--- src/rtl/clk_rst_seq.sv ---
// rtl/clk_rst_seq.sv - PLL lock qualification, staged per-domain reset release and clock-enable generation
module clk_rst_seq #(
    parameter int NUM_CH    = 4,
    parameter int DIV_W     = 16,
    parameter int LOCK_FILT = 8,
    parameter int HOLD_CYC  = 16,
    parameter int STAGE_GAP = 4
) (
    input  logic                    clk_sys,
    input  logic                    rst,
    input  logic                    pll_locked,
    input  logic                    soft_rst,
    input  logic [NUM_CH*DIV_W-1:0] div_cfg,
    output logic [NUM_CH-1:0]       ch_rst,
    output logic [NUM_CH-1:0]       ce,
    output logic                    ready,
    output logic [1:0]              state,
    output logic [7:0]              lock_lost_cnt
);

    localparam int FW = $clog2(LOCK_FILT + 1);
    localparam int HW = $clog2(HOLD_CYC + 1);
    localparam int RW = $clog2((NUM_CH - 1) * STAGE_GAP + 2);
    localparam logic [FW-1:0] FILT_LAST = FW'(LOCK_FILT - 1);
    localparam logic [HW-1:0] HOLD_LAST = HW'(HOLD_CYC - 1);
    localparam logic [RW-1:0] REL_LAST  = RW'((NUM_CH - 1) * STAGE_GAP + 1);

    typedef enum logic [1:0] {
        S_WAIT = 2'd0,
        S_HOLD = 2'd1,
        S_REL  = 2'd2,
        S_RUN  = 2'd3
    } state_t;

    state_t                          state_q, state_d;
    logic [FW-1:0]                   filt_q, filt_d;
    logic [HW-1:0]                   hold_q, hold_d;
    logic [RW-1:0]                   rel_q, rel_d;
    logic [NUM_CH-1:0]               ch_rst_q, ch_rst_d;
    logic [NUM_CH-1:0]               ce_q, ce_d;
    logic                            ready_q, ready_d;
    logic [7:0]                      lost_q, lost_d;
    // Latched divisor minus one, so a counter wraps at dm1 and never needs D itself
    logic [NUM_CH-1:0][DIV_W-1:0]    dm1_q, dm1_d;
    logic [NUM_CH-1:0][DIV_W-1:0]    cnt_q, cnt_d;

    always_comb begin
        state_d  = state_q;
        filt_d   = filt_q;
        hold_d   = hold_q;
        rel_d    = rel_q;
        ch_rst_d = ch_rst_q;
        ready_d  = ready_q;
        lost_d   = lost_q;
        dm1_d    = dm1_q;
        cnt_d    = cnt_q;
        ce_d     = '0;

        if (state_q == S_WAIT) begin
            ch_rst_d = '1;
            ready_d  = 1'b0;
            if (!pll_locked) begin
                filt_d = '0;
            end else if (filt_q == FILT_LAST) begin
                state_d = S_HOLD;
                filt_d  = '0;
                hold_d  = '0;
            end else begin
                filt_d = filt_q + 1'b1;
            end
        end else if (!pll_locked) begin
            state_d  = S_WAIT;
            filt_d   = '0;
            ch_rst_d = '1;
            ready_d  = 1'b0;
            if (lost_q != 8'hFF) lost_d = lost_q + 8'd1;
        end else if (soft_rst && state_q != S_HOLD) begin
            state_d  = S_HOLD;
            hold_d   = '0;
            ch_rst_d = '1;
            ready_d  = 1'b0;
        end else begin
            case (state_q)
                S_HOLD: begin
                    if (hold_q == HOLD_LAST) begin
                        state_d = S_REL;
                        rel_d   = '0;
                        for (int k = 0; k < NUM_CH; k++) begin
                            dm1_d[k] = (div_cfg[k*DIV_W +: DIV_W] == '0) ? '0
                                     : div_cfg[k*DIV_W +: DIV_W] - 1'b1;
                        end
                    end else begin
                        hold_d = hold_q + 1'b1;
                    end
                end
                S_REL: begin
                    rel_d = rel_q + 1'b1;
                    if (rel_d == REL_LAST) begin
                        state_d = S_RUN;
                        ready_d = 1'b1;
                    end
                end
                default: ;
            endcase
        end

        // rel_d counts edges since entering RELEASE; channel k opens at k*STAGE_GAP
        if (state_d == S_REL) begin
            for (int k = 0; k < NUM_CH; k++) begin
                ch_rst_d[k] = (rel_d < RW'(k * STAGE_GAP));
            end
        end

        for (int k = 0; k < NUM_CH; k++) begin
            if (ch_rst_d[k] || ch_rst_q[k]) begin
                cnt_d[k] = '0;
            end else begin
                cnt_d[k] = (cnt_q[k] == dm1_d[k]) ? '0 : cnt_q[k] + 1'b1;
            end
            ce_d[k] = !ch_rst_d[k] && (cnt_d[k] == dm1_d[k]);
        end
    end

    always_ff @(posedge clk_sys) begin
        if (rst) begin
            state_q  <= S_WAIT;
            filt_q   <= '0;
            hold_q   <= '0;
            rel_q    <= '0;
            ch_rst_q <= '1;
            ce_q     <= '0;
            ready_q  <= 1'b0;
            lost_q   <= '0;
            dm1_q    <= '0;
            cnt_q    <= '0;
        end else begin
            state_q  <= state_d;
            filt_q   <= filt_d;
            hold_q   <= hold_d;
            rel_q    <= rel_d;
            ch_rst_q <= ch_rst_d;
            ce_q     <= ce_d;
            ready_q  <= ready_d;
            lost_q   <= lost_d;
            dm1_q    <= dm1_d;
            cnt_q    <= cnt_d;
        end
    end

    assign ch_rst        = ch_rst_q;
    assign ce            = ce_q;
    assign ready         = ready_q;
    assign state         = state_q;
    assign lock_lost_cnt = lost_q;

endmodule

--- config.mk ---
export PLATFORM = ihp-sg13g2
export DESIGN_NAME = clk_rst_seq
export DESIGN_NICKNAME = d
export VERILOG_FILES = /design/src/rtl/clk_rst_seq.sv
export SDC_FILE = /design/constraint.sdc
export NUM_CORES = 1
export LEC_CHECK = 0
export BUFFER_PORTS_ARGS = -buffer_cell sg13g2_buf_2
export CORE_ASPECT_RATIO = 0.6
export CORE_MARGIN = 30
export CORE_UTILIZATION = 25
export DETAILED_ROUTE_END_ITERATION = 10
export SLEW_MARGIN = 10
export SYNTH_ARGS = -nofsm -noshare
export SYNTH_HDL_FRONTEND = slang
export SYNTH_SLANG_ARGS = --single-unit
--- constraint.sdc ---
create_clock -name clk_sys -period 5.5 [get_ports clk_sys]
set_input_delay 0.275 -clock clk_sys [delete_from_list [all_inputs] [get_ports clk_sys]]
set_output_delay 0.275 -clock clk_sys [all_outputs]
set_load 0.05 [all_outputs]
==> results.md, run 1 <==
* CTS root buffer: buf_16
* Crit path max-delay cell type: nand4_1
* Share of total power in combinational logic at 2.8%
* Initial antenna violation count at 0
* Setup Fix Bufs, Post-CTS at 0
* CP arrival at ~3.7 ns
* Crit-path most repeated cell: buf_1
* Unrepaired setup endpoints after global routing: no
* Worst-path clk slew at 0.02 ns
* Worst vdd ir at ~5300 uV
* Final number of hold-violating endpoints at 0
* Die X at approximately 440 um
* Fin Setup TNS at 0 ns
* Vias at 11,470
* PD cells at 136.6 mW/mm^2
* H-tree levels at 5
* CP cell instances: nand4_1 > or3_1 > buf_1 > buf_1 > buf_1 > nor2_1 > a22oi_1 > xor2_1 > nand4_1 > a221oi_1 > nor2_1 > nor4_1 > o21ai_1 > a221oi_1
* Yosys warning count at 1
* CTS buffer count at 49
* Power Internal at 2895 uW
* Clock tree buffer depth at 3
* Max Cap Viol at 0
* Register share of total power at around 46%
* Final ANT Viol Nets at 0
* Largest net degree at the start of global routing at 17
* Tmin final at 3.559 ns
* WP data required at ~5.6 ns
* Gr ovfl total at 0
* Hold WS at roughly 0.29 ns
* HPWL Detailed at between 40,000 and 50,000 um
* Synthesized flop and latch total at 160
* Hold endpoint: filt_q[3]$_SDFFE_PP0P_
* Status: finished, violations left
* Reg-to-Reg Start: hold_q[0]$_SDFFE_PP0P_
* Worst Max-Slew Pin Slew at slightly below 0.5 ns
* Reg-to-reg endpoint: ce[0]$_SDFF_PP0_
* FMAX at approximately 0.28 GHz
* Post_cts resized at 0
* Unique masters post-synth at 36
* Avg WL per Cell at between 30 and 40 um
* Switching Fraction at around 16%
* Wire length on Metal2 at 24,740 um
* Largest area contributor in the netlist: dfrbpq_1
* R2R Setup Slk at between 1.5 and 2 ns
* Initial Utilization at about a quarter
* Max-slew headroom at between 80% and 90%
* Most instantiated cells after synthesis: 223 x nor2_1, 160 x dfrbpq_1, 102 x xnor2_1
* Post-synthesis sequential area ratio at 35.65%
* Vias per inst at 6.434
* Violated checks: max-fanout violations
* Hold Buf Count CTS at 0
* Share of the synthesized area in the top cell type at between 30% and 40%
* Metal4 wire length at between 2000 and 2500 um
* Worst hold path type: reg -> reg
* Clock power share at 51.5%
* Overall routing resource usage at 5.576%
* Worst Reg2Reg Path Length in Cells at 14
* Leak at roughly 4.0 uW
* Detailed Route WL at ~56,000 um
* Layout Cells excl Fill at approximately 1,800
* CP max FO at 8
* Vias in the first global route at 11,620
* Die area at roughly 0.13 mm^2
* Clock Skews at ~0.021 ns
* Final setup violating endpoints at 0
* Crit start category: flip-flop
* PortBufs at 86
* CP Class: reg -> reg
* Ant diodes at 0
* Top post-synthesis cells by area: dfrbpq_1 36%, nor2_1 7.4%, xnor2_1 6.7%
* CTS tree: built
* Routability cong. at 0.5235
* CTS Sinks at between 150 and 200
* Starting DRT DRC Count at ~840
* Most common cell in the netlist: nor2_1
* Nets at between 1,500 and 2,000
* First-pass GRT wire length at 83,290 um
* Net Switching at around 550 uW
* Share of post-route cells with drive strength above 1 at 8.810%
* Core footprint at about 0.087 mm^2
* Highest routed layer: Metal5
* Synth Cell Area at 0.02199 mm^2
* Metal3 WL at about 28,000 um
* Hold path startpoint: filt_q[3]$_SDFFE_PP0P_
* Critical path's largest stage delay at around 0.35 ns
* Die Y at approximately 290 um
* Slew Viols, Final at 0
* Mapped Cells at approximately 1,600
* Worst hold path depth at 2
* Tcrit/Tclk final at 64.71%
* Avg Inst Size Synth at 13.95 um^2
* Cell count after placement at approximately 1,700
* Pins over their fanout limit at 1
* Worst-Skew Late Latency at slightly above 0.3 ns
* Top-level port count at slightly below 90
* Tap cell count at 0
* Pre-Repair DR Iteration Count at 5
* Area Growth Syn to Fin at 14.87%
* Critical path capture point type: flip-flop
* Row cnt at 60
* DRC Markers at 0
* Synth Flop Type: dfrbpq_1
[area by class of cell]
class                   instances  area (um^2)
clock buffers                  49         2223
fillers                      5892        61500
inverters                      62        337.5
multi-input cells            1196        12420
flip-flops and latches        160         7838
tie cells                     160         1161
repair buffers                155         1281
[per-stage QoR]
step	utilization (%)	worst slack, ns	power (uW)	instance area, um^2
2_1_floorplan	-	3.178	1644	23140
3_5_place_dp	26.55	2.088	1680	23040
4_1_cts	29.11	2.041	3461	25260
3_3_place_gp	26.55	2.202	1678	23040
5_1_grt	29.11	1.681	3530	25260
6_report	29.11	1.941	3451	25260
[cells in the final DEF (no fill, tap or decap)]
| cell | netlist | final |
|---|---|---|
| tiehi | 1 | 160 |
| or4_1 | 14 | 14 |
| nand3_1 | 59 | 59 |
| xor2_1 | 68 | 68 |
| and2_1 | 40 | 40 |
| nor3_2 | 2 | 2 |
| a21o_1 | 19 | 19 |
| xnor2_1 | 102 | 102 |
| nand4_1 | 46 | 46 |
| o21ai_1 | 92 | 92 |
| dfrbpq_1 | 160 | 160 |
| nor2_1 | 223 | 223 |
| and3_1 | 14 | 14 |
| buf_16 | 0 | 49 |
| nor4_2 | 9 | 9 |
| nand2b_1 | 33 | 33 |
| a21oi_1 | 72 | 72 |
| or3_1 | 15 | 15 |
| a21oi_2 | 2 | 2 |
| and4_1 | 19 | 19 |
| nor3_1 | 62 | 62 |
| mux2_1 | 25 | 25 |
| nand3b_1 | 18 | 18 |
| a221oi_1 | 29 | 29 |
| nor2_2 | 3 | 3 |
| inv_1 | 62 | 62 |
| nand2_1 | 83 | 83 |
| nor4_1 | 39 | 39 |
| and4_2 | 1 | 1 |
| buf_2 | 39 | 86 |
| nand2_2 | 5 | 5 |
| or2_1 | 24 | 24 |
| nor2b_1 | 34 | 34 |
| buf_1 | 101 | 69 |
| a22oi_1 | 44 | 44 |
[state kept, by name, summed over array words and instances (netlist names)]
name           count
cnt_q             64
dm1_q             64
lock_lost_cnt      8
hold_q             5
ce                 4
ch_rst             4
filt_q             4
rel_q              4
state              2
ready              1
[power by group through the flow]
stage	Combinational, uW	Clock (uW)	Sequential, uW
floorplan	57.9	0	1590
global placement	91.5	0	1590
detailed placement	93.4	0	1590
CTS	94.0	1790	1580
global route	107	1850	1570
finish	97.1	1780	1580
[worst max-delay path by stage]
stage,start,to,slack (ns),depth (start not counted)
final,hold_q[0]$_SDFFE_PP0P_,ce[0]$_SDFF_PP0_,1.94,14
after global routing,hold_q[0]$_SDFFE_PP0P_,ce[0]$_SDFF_PP0_,1.68,14
after CTS,hold_q[0]$_SDFFE_PP0P_,ce[0]$_SDFF_PP0_,2.04,14
after detailed placement,hold_q[0]$_SDFFE_PP0P_,ce[0]$_SDFF_PP0_,2.09,14
after global placement,pll_locked,ce[0]$_SDFF_PP0_,2.20,15
after floorplan,state[0]$_SDFF_PP0_,ce[3]$_SDFF_PP0_,3.18,15
[critical path: cells and delay by family, from the launching register on]
| family | cells | cell delay (ns) |
|---|---|---|
| simple gates | 6 | 1.50 |
| xor+xnor | 1 | 0.13 |
| buf+inv | 3 | 0.58 |
| flops | 1 | 0.23 |
| compound gates | 4 | 0.94 |
[metal layers]
| metal | up-vias | GRT usage (%) |
|---|---|---|
| Metal5 | - | 0 |
| Metal4 | 18 | 0.2979 |
| Metal3 | 397 | 10.52 |
| Metal2 | 5266 | 11.55 |
| Metal1 | 5785 | - |
[logic make-up after synthesis]
group | synth area share (%)
buf+inv | 7.847
xor+xnor | 11.22
mux | 2.063
compound gates | 12.08
other cells | 0.03301
simple gates | 31.11
flops | 35.65
Power figures use the tool's default switching activity.
==> run 2, diff against run 1 <==
clock period = 3.6 ns   (was 5.5 ns; I/O delays follow)
==> run 2 against run 1 <==
The flow still finishes with violations (max-fanout violations). Worst hold slack worse by 0.17 ns. Combinational power up 50%. Final area rose by 0.11%. Die area is the same. Critical path depth is 1 lower. First-iteration DRC count down 37%. Sequential power rose by 53%. Sequential cell count unchanged. Wire length is 2.0% lower. Critical path type unchanged.
==> results.md, run 2 (synthesis gave the netlist of run 1 again) <==
* Reg-to-Reg Start: hold_q[0]$_SDFFE_PP0P_
* WP data required at 3.75 ns (-1.86 ns)
* CP max FO at 8 (unchanged)
* Final setup violating endpoints at 0 (unchanged)
* Hold path startpoint: rst
* Violated checks: max-fanout violations
* Overall routing resource usage at 5.453% (-0.12 points)
* Setup Fix Bufs, Post-CTS at 0 (unchanged)
* Detailed Route WL at 54,520 um (-2.0%)
* Initial antenna violation count at 0 (unchanged)
* Die Y at 289.7 um (unchanged)
* Largest net degree at the start of global routing at 17 (unchanged)
* Share of post-route cells with drive strength above 1 at 8.791% (-0.020 points)
* Initial Utilization at 25.35% (unchanged)
* Worst hold path depth at 2 (unchanged)
* Post_cts resized at 0 (unchanged)
* Tcrit/Tclk final at 91.14% (+26 points)
* Worst Max-Slew Pin Slew at 0.5437 ns (+0.04737 ns)
* Worst Reg2Reg Path Length in Cells at 13 (-1)
* Avg WL per Cell at 30.53 um (-2.2%)
* Die area at 0.1283 mm^2 (unchanged)
* Final number of hold-violating endpoints at 0 (unchanged)
* Leak at 3.956 uW (+0.12%)
* Pre-Repair DR Iteration Count at 5 (unchanged)
* Most common cell after layout, fill and taps aside: nor2_1
* CTS buffer count at 49 (unchanged)
* Hold endpoint: hold_q[0]$_SDFFE_PP0P_
* Worst-path clk slew at 0.02 ns (about the same)
* Top-level port count at 87 (unchanged)
* Vias in the first global route at 11,680 (+0.55%)
* Critical path capture point type: flip-flop
* Commonest cells after routing, fill and taps aside: 223 x nor2_1, 160 x dfrbpq_1, 160 x tiehi, 102 x xnor2_1, 92 x o21ai_1
* Die X at 442.9 um (unchanged)
* Area after DPL at 0.02307 mm^2 (+0.13%)
* Worst-Skew Late Latency at 0.30 ns (about the same)
* Ant diodes at 0 (unchanged)
* Vias per inst at 6.333 (-1.6%)
* Layout Cell Area excl Fill at 0.02529 mm^2 (+0.11%)
* Unrepaired setup endpoints after global routing: no
* Pins over their fanout limit at 1 (unchanged)
* Worst hold path type: in -> reg
* Crit start category: flip-flop
* Routability cong. at 0.5306 (+1.4%)
* CP startpoint: hold_q[0]$_SDFFE_PP0P_
* CP Class: reg -> reg
* CTS root buffer: buf_16
* HPWL Detailed at 45,140 um (-1.2%)
* FMAX at 0.3048 GHz (+8.5%)
* Clock tree buffer depth at 3 (unchanged)
* PD cells at 208.1 mW/mm^2 (+52%)
* Clock Skews at 0.009913 ns (-0.01107 ns)
* R2R Setup Slk at 0.32 ns (-1.62 ns)
* Row cnt at 60 (unchanged)
* Max-slew headroom at 78.32% (-1.9 points)
* CTS Sinks at 160 (unchanged)
* Tap cell count at 0 (unchanged)
* Worst vdd ir at 6846 uV (+28%)
* Status: finished, violations left
* Max Cap Viol at 0 (unchanged)
* Reg-to-reg endpoint: ce[0]$_SDFF_PP0_
* DRC Markers at 0 (unchanged)
* First-pass GRT wire length at 81,590 um (-2.0%)
* CP arrival at 3.43 ns (-0.24 ns)
* Nets at 1,856 (+0.22%)
* Hold Buf Count CTS at 0 (unchanged)
* Tmin final at 3.281 ns (-0.2783 ns)
* CTS tree: built
* Final ANT Viol Nets at 0 (unchanged)
* Area Growth Syn to Fin at 15.00%
* Vias at 11,310 (-1.4%)
* PortBufs at 86 (unchanged)
* Slew Viols, Final at 0 (unchanged)
* Hold WS at 0.1182 ns (-0.1673 ns)
* Gr ovfl total at 0 (unchanged)
* Fin Setup TNS at 0 ns (unchanged)
* Starting DRT DRC Count at 525 (-37%)
* H-tree levels at 5 (unchanged)
* Core footprint at 0.08676 mm^2 (unchanged)
-- run 2: power by group --
| part | internal [uW] | total [uW] | switching, uW |
|---|---|---|---|
| combinational | 47.8 | 146 | 98.4 |
| clock | 1970 | 2710 | 736 |
| sequential | 2410 | 2410 | 0.710 |
| total | 4420 | 5260 | 835 |
-- run 2: layout make-up --
type	instances	area, um^2
fillers	5854	61480
repair buffers	159	1310
tie cells	160	1161
inverters	62	337.5
multi-input cells	1196	12420
clock buffers	49	2223
flip-flops and latches	160	7838
-- run 2: critical path, cell delays in order (launching register included) --
cell	delay, ns
dfrbpq_1	0.22
nand4_1	0.28
or3_1	0.34
buf_1	0.23
buf_1	0.21
a221oi_1	0.35
o21ai_1	0.17
a22oi_1	0.11
nand4_1	0.13
a221oi_1	0.32
nor2_1	0.28
nor4_1	0.21
o21ai_1	0.11
a221oi_1	0.16
-- run 2: per-layer routing --
metal   wire [um]  share of wire [%]  track usage (%)
Metal5          0                  0                0
Metal4       1557                2.9          0.05828
Metal3      28130                 52            10.40
Metal2      24830                 46            11.39
-- run 2: worst max path at each step --
stage	endpoint	slack (ns)
floorplan	ce[3]$_SDFF_PP0_	1.28
global placement	ce[0]$_SDFF_PP0_	0.54
CTS	ce[0]$_SDFF_PP0_	0.41
finish	ce[0]$_SDFF_PP0_	0.32
detailed placement	ce[0]$_SDFF_PP0_	0.42
global route	ce[0]$_SDFF_PP0_	0.09
-- run 2: per-stage QoR --
step	setup slack (ns)	total power, uW	std cells	util, %
4_1_cts	0.4147	5283	1786	29.15
3_5_place_dp	0.4153	2565	1737	26.59
2_1_floorplan	1.278	2512	1735	-
6_report	0.3190	5262	1786	29.15
3_3_place_gp	0.5353	2562	1737	26.59
5_1_grt	0.09352	5389	1786	29.15
==> run 3, diff against run 2 <==
RECOVER_POWER = 100   (was not set)
==> run 3 against run 2 <==
The run still ends with max-fanout violations unresolved. Sequential share of layout area increased by 0.078 points. Critical endpoint unchanged. Utilization decreased by 0.073 points. First-iteration DRC count decreased by 1.3%. Global-route usage unchanged. Clock power about the same.
==> results.md, run 3 (synthesis gave the netlist of run 1 again) <==
* Share of total power in combinational logic at 2.8% (about the same)
* Fin Setup TNS at 0 ns (unchanged)
* DP Worst Slack at 0.4153 ns (unchanged)
* Max-slew headroom at 78.71% (+0.39 points)
* Crit-path most repeated cell: a221oi_1
* Top-level port count at 87 (unchanged)
* Initial Utilization at 25.35% (unchanged)
* Worst-path clk slew at 0.02 ns (about the same)
* WP data required at 3.75 ns (about the same)
* Post_cts resized at 0 (unchanged)
* Vias per inst at 6.309 (-0.37%)
* Hold path startpoint: rst
* Hold Buf Count CTS at 0 (unchanged)
* Final worst slack at 0.3165 ns (-0.002530 ns)
* CP Class: reg -> reg
* Routability cong. at 0.5306 (unchanged)
* FMAX at 0.3046 GHz (about the same)
* Initial antenna violation count at 0 (unchanged)
* Fillers at 5,863 (+0.15%)
* Power Internal at 4423 uW (about the same)
* Wire length on Metal2 at 24,880 um (+0.18%)
* H-tree levels at 5 (unchanged)
* DRC Markers at 0 (unchanged)
* Layout Cells excl Fill at 1,786 (unchanged)
* Slew Viols, Final at 0 (unchanged)
* CTS root buffer: buf_16
* Vias in the first global route at 11,680 (unchanged)
* Unrepaired setup endpoints after global routing: no
* Critical path capture point type: flip-flop
* Reg-to-Reg Start: hold_q[0]$_SDFFE_PP0P_
* Die X at 442.9 um (unchanged)
* CTS Sinks at 160 (unchanged)
* First-pass GRT wire length at 81,590 um (unchanged)
* Core footprint at 0.08676 mm^2 (unchanged)
* Setup Fix Bufs, Post-CTS at 0 (unchanged)
* Multi-input logic area at 0.01239 mm^2 (-0.22%)
* Die area at 0.1283 mm^2 (unchanged)
* Worst Max-Slew Pin Slew at 0.5338 ns (-0.009823 ns)
* Violated checks: max-fanout violations
* Avg WL per Cell at 30.55 um (about the same)
* Pre-Repair DR Iteration Count at 5 (unchanged)
* CTS buffer count at 49 (unchanged)
* Crit path max-delay cell type: or3_1
* Most common cell after layout, fill and taps aside: nor2_1
* CP max FO at 8 (unchanged)
* Row cnt at 60 (unchanged)
* Clock Skews at 0.009344 ns (-0.0005695 ns)
* Clock tree buffer depth at 3 (unchanged)
* Starting DRT DRC Count at 518 (-1.3%)
* Max Cap Viol at 0 (unchanged)
* Area Growth Syn to Fin at 14.71%
* Final number of hold-violating endpoints at 0 (unchanged)
* FF/Latch Area at 0.007838 mm^2 (unchanged)
* Ant diodes at 0 (unchanged)
* CP cell instances: nand4_1 > or3_1 > buf_1 > buf_1 > a221oi_1 > o21ai_1 > a22oi_1 > nand4_1 > a221oi_1 > nor2_1 > nor4_1 > o21ai_1 > a221oi_1
* PD cells at 208.5 mW/mm^2 (+0.22%)
* Vias at 11,270 (-0.37%)
* Clock power share at 51.5% (about the same)
* Largest net degree at the start of global routing at 17 (unchanged)
* CP arrival at 3.43 ns (about the same)
* Die Y at 289.7 um (unchanged)
* Gr ovfl total at 0 (unchanged)
* Worst hold path type: in -> reg
* Switching Fraction at 15.85% (-0.021 points)
* Share of post-route cells with drive strength above 1 at 7.335% (-1.5 points)
* Overall routing resource usage at 5.453% (unchanged)
* Detailed Route WL at 54,560 um (about the same)
* CP startpoint: hold_q[0]$_SDFFE_PP0P_
* Commonest cells after routing, fill and taps aside: 224 x nor2_1, 160 x dfrbpq_1, 160 x tiehi, 102 x xnor2_1, 93 x buf_1
* Worst vdd ir at 6842 uV (about the same)
* Status: finished, violations left
* Cell count after placement at 1,737 (unchanged)
* Register share of total power at 45.8% (about the same)
* Tmin final at 3.284 ns (+0.002530 ns)
* Final setup violating endpoints at 0 (unchanged)
* Net Switching at 833.7 uW (-0.16%)
* Metal4 wire length at 1555 um (-0.13%)
* PortBufs at 86 (unchanged)
* Metal3 WL at 28,110 um (about the same)
* Worst-Skew Late Latency at 0.30 ns (about the same)
* Nets at 1,856 (unchanged)
* Leak at 3.957 uW (about the same)
* Pins over their fanout limit at 1 (unchanged)
* CTS tree: built
* Crit start category: flip-flop
* HPWL Detailed at 45,140 um (unchanged)
* Final ANT Viol Nets at 0 (unchanged)
* Tap cell count at 0 (unchanged)
* Tcrit/Tclk final at 91.21% (about the same)
* Critical path's largest stage delay at 0.35 ns (about the same)
[run 3: final timing paths]
path / end / slack, ns / cells past startpoint
setup / recovery: ce[0]$_SDFF_PP0_ / 0.32 / 13
hold / removal: hold_q[0]$_SDFFE_PP0P_ / 0.19 / 2
setup reg to reg: ce[0]$_SDFF_PP0_ / 0.32 / 13
hold reg to reg: filt_q[3]$_SDFFE_PP0P_ / 0.28 / 2
[run 3: layer usage]
| metal | global-route usage (%) | share of wire (%) | vias up |
|---|---|---|---|
| Metal2 | 11.39 | 46 | 5198 |
| Metal4 | 0.05828 | 2.9 | 2 |
| Metal5 | 0 | 0.020 | - |
| Metal3 | 10.40 | 52 | 296 |
| Metal1 | - | - | 5772 |
[run 3: power groups by stage]
| stage | clock network (uW) | logic [uW] | registers, uW |
|---|---|---|---|
| floorplan | 0 | 88.3 | 2420 |
| global placement | 0 | 138 | 2420 |
| detailed placement | 0 | 141 | 2420 |
| CTS | 2730 | 142 | 2410 |
| global route | 2820 | 162 | 2410 |
| finish | 2710 | 146 | 2410 |
[run 3: final cells by class]
| type | count | area share (%) |
|---|---|---|
| inverters | 62 | 1.338 |
| flip-flops and latches | 160 | 31.07 |
| repair buffers | 159 | 5.049 |
| tie cells | 160 | 4.603 |
| multi-input cells | 1196 | 49.13 |
| clock buffers | 49 | 8.811 |
[run 3: per-stage QoR]
stage                     util (%)  hold slack, ns  area [um^2]  power [uW]
after floorplan                  -          0.2583        23140        2512
after global placement       26.59          0.2700        23070        2562
after detailed placement     26.59          0.2809        23070        2565
after CTS                    29.15         0.06580        25290        5283
after global routing         29.07          0.1862        25230        5389
final                        29.07          0.1922        25230        5261
[run 3: critical path, delay by kind of cell (launching register included)]
kind                   cells  cell delay (ns)
AND/OR/NAND/NOR            5             1.24
AO/OA/AOI/OAI              6             1.22
buffers and inverters      2             0.45
flip-flops                 1             0.22
